## src/rtl/mm_exp_pkg.sv

```systemverilog
// Shared types for the modular-exponentiation sequencer: multiplier op codes and FSM states.
package mm_exp_pkg;

    typedef enum logic [2:0] {
        OP_TOMONT_BASE = 3'd0,
        OP_TOMONT_ONE  = 3'd1,
        OP_SQR         = 3'd2,
        OP_MUL         = 3'd3,
        OP_FROMMONT    = 3'd4
    } mm_op_t;

    typedef enum logic [2:0] {
        ST_IDLE,
        ST_PRE_BASE,
        ST_PRE_ONE,
        ST_SCAN_WAIT,
        ST_SQR,
        ST_MUL,
        ST_POST,
        ST_FIN
    } exp_state_t;

endpackage

```

## src/rtl/mm_exp_sequencer.sv

```systemverilog
// Left-to-right square-and-multiply scheduler: one Montgomery op per multiplier start/done handshake.
// Next op issues the cycle after mm_done_i; the multiplier paces the run and start_i is ignored while busy.
module mm_exp_sequencer
    import mm_exp_pkg::*;
#(
    parameter int E_WIDTH   = 64,
    parameter int CNT_WIDTH = 16
) (
    input  logic                 clock_i,
    input  logic                 reset_ni,
    input  logic                 start_i,
    input  logic [E_WIDTH-1:0]   exp_i,
    input  logic                 mm_done_i,
    output logic                 mm_start_o,
    output mm_op_t               op_o,
    output logic                 busy_o,
    output logic                 done_o,
    output logic [CNT_WIDTH-1:0] op_count_o
);

    localparam int BW = $clog2(E_WIDTH);
    localparam logic [BW-1:0]        BIT_ONE = BW'(1);
    localparam logic [CNT_WIDTH-1:0] CNT_ONE = CNT_WIDTH'(1);

    exp_state_t         state;
    logic [E_WIDTH-1:0] exp_q;
    logic [BW-1:0]      bit_cnt;
    logic               waiting;

    logic msb;
    logic last_bit;
    logic scan_done;
    logic zero_flag;
    logic scan_active;
    logic op_done;

    // exp_q[MSB] is always the bit being processed; bit_cnt is its index in the original exponent.
    assign msb         = exp_q[E_WIDTH-1];
    assign last_bit    = (bit_cnt == '0);
    assign scan_done   = msb | last_bit;
    assign zero_flag   = ~msb & last_bit;
    assign scan_active = ((state == ST_PRE_BASE) || (state == ST_PRE_ONE) ||
                          (state == ST_SCAN_WAIT)) && !scan_done;
    assign op_done     = waiting & mm_done_i;

    always_ff @(posedge clock_i or negedge reset_ni) begin
        if (!reset_ni) begin
            state      <= ST_IDLE;
            exp_q      <= '0;
            bit_cnt    <= '0;
            waiting    <= 1'b0;
            mm_start_o <= 1'b0;
            op_o       <= OP_TOMONT_BASE;
            busy_o     <= 1'b0;
            done_o     <= 1'b0;
            op_count_o <= '0;
        end else begin
            mm_start_o <= 1'b0;
            done_o     <= 1'b0;
            if (mm_start_o) begin
                waiting <= 1'b1;
            end
            if (scan_active) begin
                exp_q   <= exp_q << 1;
                bit_cnt <= bit_cnt - BIT_ONE;
            end

            unique case (state)
                ST_IDLE: begin
                    if (start_i) begin
                        exp_q      <= exp_i;
                        bit_cnt    <= BW'(E_WIDTH - 1);
                        busy_o     <= 1'b1;
                        state      <= ST_PRE_BASE;
                        op_o       <= OP_TOMONT_BASE;
                        mm_start_o <= 1'b1;
                        waiting    <= 1'b0;
                        op_count_o <= CNT_ONE;
                    end
                end
                ST_PRE_BASE: begin
                    if (op_done) begin
                        state      <= ST_PRE_ONE;
                        op_o       <= OP_TOMONT_ONE;
                        mm_start_o <= 1'b1;
                        waiting    <= 1'b0;
                        op_count_o <= op_count_o + CNT_ONE;
                    end
                end
                // Pre-ops may outrun the leading-zero scan; hold in SCAN_WAIT until it settles.
                ST_PRE_ONE, ST_SCAN_WAIT: begin
                    if (op_done || (state == ST_SCAN_WAIT)) begin
                        if (scan_done) begin
                            state      <= zero_flag ? ST_POST : ST_SQR;
                            op_o       <= zero_flag ? OP_FROMMONT : OP_SQR;
                            mm_start_o <= 1'b1;
                            waiting    <= 1'b0;
                            op_count_o <= op_count_o + CNT_ONE;
                        end else begin
                            state <= ST_SCAN_WAIT;
                        end
                    end
                end
                ST_SQR, ST_MUL: begin
                    if (op_done) begin
                        mm_start_o <= 1'b1;
                        waiting    <= 1'b0;
                        op_count_o <= op_count_o + CNT_ONE;
                        if ((state == ST_SQR) && msb) begin
                            state <= ST_MUL;
                            op_o  <= OP_MUL;
                        end else if (last_bit) begin
                            state <= ST_POST;
                            op_o  <= OP_FROMMONT;
                        end else begin
                            state   <= ST_SQR;
                            op_o    <= OP_SQR;
                            exp_q   <= exp_q << 1;
                            bit_cnt <= bit_cnt - BIT_ONE;
                        end
                    end
                end
                ST_POST: begin
                    if (op_done) begin
                        state   <= ST_FIN;
                        done_o  <= 1'b1;
                        busy_o  <= 1'b0;
                        waiting <= 1'b0;
                    end
                end
                ST_FIN: begin
                    state <= ST_IDLE;
                end
                default: begin
                    state <= ST_IDLE;
                end
            endcase
        end
    end

endmodule

```

## config.mk

```make
export PLATFORM = ihp-sg13g2
export DESIGN_NAME = mm_exp_sequencer
export DESIGN_NICKNAME = d
export VERILOG_FILES = /design/src/rtl/mm_exp_pkg.sv /design/src/rtl/mm_exp_sequencer.sv
export SDC_FILE = /design/constraint.sdc
export NUM_CORES = 1
export LEC_CHECK = 0
export ABC_AREA = 1
export BUFFER_PORTS_ARGS = -buffer_cell sg13g2_buf_2
export CELL_PAD_IN_SITES_DETAIL_PLACEMENT = 1
export CELL_PAD_IN_SITES_GLOBAL_PLACEMENT = 2
export CORE_ASPECT_RATIO = 0.9
export CORE_MARGIN = 22
export CORE_UTILIZATION = 36
export DETAILED_ROUTE_END_ITERATION = 16
export PLACE_DENSITY_LB_ADDON = 0.05
export SYNTH_ARGS = -nofsm -noshare
export SYNTH_HDL_FRONTEND = slang
export SYNTH_SLANG_ARGS = --single-unit
```

## constraint.sdc

```tcl
create_clock -name clock_i -period 1.9 [get_ports clock_i]
set_clock_uncertainty 0.05 [all_clocks]
set_input_delay 0.285 -clock clock_i [delete_from_list [all_inputs] [get_ports clock_i]]
set_output_delay 0.285 -clock clock_i [all_outputs]
set_load 0.01 [all_outputs]
```

==> results of run 1 <==
## how the worst max path moves through the flow
stage | start | end | slack, ns | cells past startpoint
finish | state[2] | exp_q[41] | 0.24 | 12
global route | state[2] | exp_q[44] | 0.03 | 12
CTS | bit_cnt[0] | exp_q[51] | 0.12 | 12
detailed placement | bit_cnt[1] | exp_q[24] | 0.13 | 12
global placement | state[2] | exp_q[42] | 0.18 | 12
floorplan | bit_cnt[0] | op_count_o[7] | 0.52 | 13
## logic make-up after synthesis
family,Yosys count
simple gates,471
buf+inv,129
flops,96
compound gates,40
xor+xnor,4
## layout make-up
| cell class | instances | area share [%] |
|---|---|---|
| timing repair buffer | 168 | 12.2 |
| sequential | 96 | 40.4 |
| clock buffer | 17 | 6.43 |
| multi-input combinational | 515 | 36.7 |
| inverter | 90 | 4.31 |
## registers in the layout, indices dropped and copies added, names as in the netlist
signal,count
op_o,3
exp_q,64
busy_o,1
waiting,1
bit_cnt,6
op_count_o,16
done_o,1
mm_start_o,1
state,3
## layer usage
metal   vias up  wire, microns
Metal1     2711              -
Metal2     2250          11600
Metal3       26          10400
Metal4        0            206
Metal5        -              0
## cell usage in the layout, fill, tap and decap left out, types with 4 or more instances in the layout
cell type,n
nand2_1,266
nand3_1,135
nor3_1,15
dfrbpq_1,96
buf_1,66
nor2_2,5
o21ai_1,15
inv_1,85
buf_16,16
nor2_1,28
a21o_1,7
buf_2,100
inv_2,4
nor3_2,5
a21oi_1,14
## timing repair
action / CTS / global route
hold buffers: 0 / 0
endpoints found under the hold margin: 0 / 0
endpoints found under the setup margin: 0 / 24
resized for setup: 0 / 5
## critical path, cell delays in order, from the launching register on
cell,delay (ns)
dfrbpq_1,0.24
inv_2,0.10
nor2_2,0.12
inv_1,0.08
nor3_2,0.14
nor2_1,0.08
nand2_1,0.07
nor2_1,0.06
buf_1,0.11
buf_1,0.15
buf_1,0.16
nand2_1,0.06
nand3_1,0.10
## where the power goes
group | switching [mW] | total [mW] | internal, mW
clock | 0.613 | 1.87 | 1.26
combinational | 1.75 | 2.88 | 1.14
sequential | 0.332 | 4.38 | 4.05
total | 2.69 | 9.14 | 6.44
==> results.md, run 1 <==
Status:
- The run finished, with violations left.
- The final reports fail on max-fanout violations.

Clock network:
- The root cell of the clock tree is buf_8.
- The number of levels the H-tree was split into is 4.
- The CTS tree is done.
- Counting along the longest clock path gives a buffer depth of 2.
- Counting every sink on the clock net gives 96.
- Once the clock tree was built, the setup fixing pass inserted 0 buffers.
- The number of buffers inserted during clock tree synthesis is 17.
- Clock latency on the worst-skew pair, taken at its later pin, is 0.30 ns.
- After clock tree synthesis, the clock-pin slew on the worst setup and hold paths is 0.03 ns.

Power and ir drop:
- For this design the static power due to leakage is 948 nW.
- The post-layout total power is 9.14 mW.
- The power density normalized to cell area is 784 nW/um^2.
- The highest ir drop seen on vdd is 0.0218 V.

STA:
- Setup repair after global routing left no endpoint under its margin.
- Setup slack closes at 0.240 ns.
- The total count of max-transition violations in the final report came to 0.
- Counting I/O delays and the setup requirement, the final critical path takes 1.66 ns.
- The setup-violating endpoint count in the final report is 0.
- The max-slew headroom at the worst pin is 89.9%.
- For the pin with the worst max-slew slack, the measured transition is 0.252 ns.
- After layout, the worst path uses 87.3% of the clock period.
- The final count of hold timing violations is 0.
- The max-fanout violation count is 1.
- In the final timing run, aggregate negative setup slack is 0 ns.
- Derived from the worst setup path, the maximum achievable clock frequency is 603 MHz.
- Hold timing on the final database bottoms out at a slack of 0.128 ns.

Min path:
- The min-delay analysis places its worst path in the category input port to flip-flop.
- For hold timing, the worst endpoint is exp_q[23].
- The number of instances on the worst hold path is 3.
- In this run the most critical hold path is launched from exp_i[23].

Worst setup path:
- The endpoint class of the critical path is a flip-flop.
- The kind of start point of the critical path is a flip-flop.
- Data arrives at the worst endpoint at 1.78 ns.
- Data on the critical path is required at its endpoint by 2.02 ns.
- Setup slack on the worst reg-to-reg path comes out at 0.24 ns.
- The worst setup path is of the flip-flop to flip-flop kind.
- In this run the critical register-to-register path is launched from state[2].
- For the worst flop-to-flop path, the logic depth is 12.
- Along the worst path, the maximum fanout reaches 7.
- The worst flop-to-flop path endpoint is exp_q[41].

Detailed routing:
- In the routed layout, each cell is associated on average with a via count of 5.63.
- In the routed design, unresolved DRC markers number 0.
- The first detailed-routing pass ran for 4 iterations.
- In this run the remaining antenna-violating nets after routing total 0.
- The iteration-0 DRC count of the detailed router is 206.
- Across all layers, the routed design uses 4987 vias.
- The wire length after detailed routing is 22200 microns.
- The mean routed wirelength per cell is 25.0 microns.

Global route:
- The largest net degree at the start of global routing is 17.
- In the global route stage, overall resource usage came out at 6.88%.
- The number of antenna violations at the first check in global routing is 0.
- The Metal3 demand-to-capacity share in global routing is 11.8%.
- The total congestion overflow after global routing is 0.
- In the global route stage, Metal2 resource usage came out at 16.1%.
- The global routing Metal4 resource utilization is 0%.
- The number of global-route vias before repair is 5560.
- After global routing, the most crowded layer is Metal2.
- The wire length of the first global-routing pass is 35800 microns.

Floorplan:
- The number of tap cells added at floorplan is 0.
- The die height is 202 microns.
- The die extent in x is 219 microns.
- For this design the top-level I/O count stands at 90.
- The initial cell density of the core is 36.7%.
- The core area is 27100 sq um.
- The number of placement rows is 41.
- The die covers 44200 sq um.

Final layout:
- Relative to the synthesized area, the layout overhead comes to 17.1%.
- For this run, the post-layout net count is 956.
- The filler-free cell count of the finished design is 886.
- The number of inserted diodes is 0.
- The cell area after layout is 11700 sq um.
- Fill cells in the final layout number 1974.
- Across the whole layout, storage elements account for 4700 sq um.
- Summing all multi-input logic gate instances after layout gives 4270 sq um.
- The fraction of layout instances using a drive strength above 1 is 16.1%.
- Cells fill 43.0% of the core in the end.

Synthesis:
- Sorting the synthesized cells by how often they occur yields nand2_1, nand3_1, dfrbpq_1.
- After synthesis, the netlist uses 31 different library cells.
- The synthesized-area fraction occupied by xor and xnor cells is 0.584%.
- After synthesis the netlist holds a flip-flop and latch count of 96.
- For this run, the number of Yosys warnings is 1.
- The register area share after synthesis is 47.3%.
- The area of the mapped netlist is 9950 sq um.
- Summing the areas of all compound-gate instances in the mapped netlist gives 4.01% of the synthesized area.
- The biggest area contributor in the post-synthesis netlist is dfrbpq_1.
- Synthesis produced a netlist with a net count of 808.
- The area share of and/or/nand/nor cells after synthesis is 38.3%.
- The most common cell in the synthesized netlist is nand2_1.
- Sorting the synthesized cells by area gives the leading types as dfrbpq_1, nand2_1, nand3_1, inv_1, nor2_1.
- The average cell area after synthesis is 13.4 sq um.
- Of the post-synthesis cell area, the part taken by muxes is 0%.
- Summed over its instances, the top area cell type makes up 47.3% of the synthesized netlist area.
- For this run, the leading register cell type out of synthesis is dfrbpq_1.
- The synthesized netlist cell count is 740.
- After synthesis, the largest family of logic cells by area is simple AND/OR/NAND/NOR gates.

Job:
- Max-cap violations in this run came to 0.

Placed design:
- Once placement completed, the tool counted placed cells totaling 869.
- The half-perimeter wire length of the detailed placement result is 17600 microns.
- The number of port buffers is 89.
- The worst-case setup slack after placement is 0.127 ns.
- At the end of routability-driven placement, the weighted congestion stood at 0.538.
- The area after detailed placement is 10900 sq um.
Power figures use the tool's default switching activity.
==> run 2: changes to the inputs <==
--- a/config.mk
+++ b/config.mk
@@ -13,7 +13,7 @@
 export CORE_MARGIN = 22
 export CORE_UTILIZATION = 36
 export DETAILED_ROUTE_END_ITERATION = 16
-export PLACE_DENSITY_LB_ADDON = 0.05
+export PLACE_DENSITY = 0.8
 export SYNTH_ARGS = -nofsm -noshare
 export SYNTH_HDL_FRONTEND = slang
 export SYNTH_SLANG_ARGS = --single-unit
==> run 2 against run 1 <==
Highest routed layer unchanged. Clock power about the same. Cell count increased by 0.56%. Register-to-register slack got worse by 0.04 ns. The flow still finishes with violations (max-fanout violations).
==> results.md, run 2 (synthesis gave the netlist of run 1 again) <==
Final layout:
- The number of nets in the finished design is 961.
- The number of inserted diodes is 0.
- The flip-flop count of the largest register, all copies and words added is 64.
- The leading cell type in the layout, fill and taps excluded is nand2_1.
- The register with the most flip-flops in the final layout is exp_q.
- The fraction of layout instances using a drive strength above 1 is 15.8%.
- Relative to the synthesized area, the layout overhead comes to 17.5%.
- The largest registers in the layout are exp_q (64), op_count_o (16), bit_cnt (6).
- In the layout the commonest cells are nand2_1, nand3_1, buf_2.

Floorplan:
- The core area is 27100 sq um.
- For this design the top-level I/O count stands at 90.
- The number of placement rows is 41.
- The die area is 44200 sq um.
- The die height is 202 microns.
- The number of tap cells added at floorplan is 0.
- The die extent in x is 219 microns.
- The initial cell density of the core is 36.7%.

Detailed routing:
- The wire length after detailed routing is 21800 microns.
- After detailed routing, the number of remaining DRC violations is 0.
- The number of nets still failing antenna checks after routing is 0.
- Dividing the detail-routed via count by the number of cells gives 5.64.
- The total number of vias is 5026.
- The mean routed wirelength per cell is 24.5 microns.
- Wire segments on Metal3 add up to 10000 microns in the final route.
- The length of the first detailed-routing pass in iterations is 4.
- The iteration-0 DRC count of the detailed router is 157.
- After detailed routing, the wire length on Metal2 is 11700 microns.
- The amount of wire on Metal4 after detailed routing is 123 microns.

Clock network:
- TritonCTS built the clock tree.
- The clock sink count is 96.
- The root cell of the clock tree is buf_8.
- The number of gates resized after CTS is 0.
- Clock-pin slew was measured on the worst setup and hold paths at 0.03 ns.
- After clock tree synthesis, the setup repair step added 0 buffers.
- The number of hold buffers added after CTS was 0.
- TritonCTS created 17 clock buffers.
- At the later pin of the worst-skew pair, clock insertion delay measures 0.31 ns.
- The number of levels the H-tree was split into is 4.
- No sink is reached through more buffers than the 2 on the longest clock path.

Placed design:
- Detailed placement ended at an HPWL of 17300 microns.
- The routability congestion estimate from global placement is 0.538.
- The number of port buffers is 89.
- Prior to clock tree synthesis, the placed netlist has a worst setup slack of 0.0839 ns.

Global route:
- The number of global-route vias before repair came to 5611.
- The largest net degree at the start of global routing is 17.
- Global routing used 6.77% of the available tracks.
- The number of antenna violations at the first check in global routing is 0.
- The first global-routing pass estimated 35300 microns of wire.
- The total overflow left after global routing is 0.

STA:
- The final count of hold timing violations is 0.
- The max-fanout violation count is 1.
- The max-slew headroom at the worst pin is 88.1%.
- Setup repair after global routing left no endpoint under its margin.
- The worst-margin pin slew is 0.298 ns.
- The setup-violating endpoint count in the final report is 0.
- The final clock period utilization by the worst path is 89.4%.
- The total count of max-transition violations in the final report is 0.
- Derived from the worst setup path, the maximum achievable clock frequency is 589 MHz.
- In the final timing run, aggregate negative setup slack is 0 ns.
- The worst path meets setup with 0.201 ns of slack.
- The worst path needs 1.70 ns of the cycle, external delays included.

Job:
- The number of maximum-capacitance constraint violations is 0.

Worst setup path:
- The path type of the worst setup path is flip-flop to flip-flop.
- The worst reg2reg path depth is 13.
- STA classifies the critical path endpoint as a flip-flop.
- The top fanout value on the critical path is 8.
- At the worst endpoint, the required time is 2.03 ns.
- At the worst endpoint, the arrival time is 1.83 ns.
- The kind of start point of the critical path is a flip-flop.

Power and ir drop:
- The static leakage is 943 nW.
- The power density normalized to cell area is 781 nW/um^2.
- The highest ir drop seen on vdd is 0.0121 V.

Status:
- The run finished, with violations left.
- The checks that failed: max-fanout violations.

Min path:
- The worst hold path was traced through 3 stages.
- The worst min-delay path category is input port to flip-flop.
==> run 2: changes by cell type in the layout (fill, tap and decap cells not counted), sizes merged <==
cell	before	now
buf	185	190
==> run 2: metrics by stage <==
step	utilization (%)	power (mW)	hold slack [ns]	cell area [sq um]	std cells
2_1_floorplan	-	6.49	0.231	9950	740
3_3_place_gp	40.4	7.19	0.247	10900	874
3_5_place_dp	40.4	7.33	0.247	10900	874
4_1_cts	43.1	9.24	0.0985	11700	891
5_1_grt	43.2	9.80	0.0732	11700	891
6_report	43.2	9.13	0.117	11700	891
==> run 2: where the power goes <==
| part | switching (mW) | internal, mW |
|---|---|---|
| registers | 0.329 | 4.05 |
| clock network | 0.609 | 1.26 |
| logic | 1.74 | 1.15 |
==> run 2: worst max-delay path, stage by stage (launching register included) <==
cell and delay (ns):
dfrbpq_1 0.22, nor3_2 0.13, nand2_1 0.10, nor2_2 0.10
nand2b_2 0.13, nand2_1 0.08, nor2_1 0.04, nand2_1 0.06
buf_1 0.14, buf_4 0.15, buf_1 0.17, nand2_1 0.09
nand3_1 0.06, nand3_1 0.07
==> run 2: metal layers <==
layer   vias to the layer above  share of wire (%)  GRT usage, %
Metal5                        -                  0             0
Metal2                     2276                 54          16.3
Metal1                     2731                  -             -
Metal3                       19                 46          11.2
Metal4                        0               0.56        0.0396
==> run 2: final timing paths <==
kind	from	end	slack [ns]
setup / recovery	bit_cnt[0]	exp_q[24]	0.20
min in group asynchronous	reset_ni	exp_q[48]	0.16
hold reg to reg	op_count_o[1]	op_count_o[1]	0.26
max in group asynchronous	reset_ni	bit_cnt[2]	1.08
hold / removal	exp_i[0]	exp_q[0]	0.12
setup reg to reg	bit_cnt[0]	exp_q[24]	0.20
==> run 2: area by class of cell <==
cell class                 count  area [sq um]
multi-input combinational    515          4270
inverter                      90           503
fill                        1992         15400
sequential                    96          4700
timing repair buffer         173          1460
clock buffer                  17           749
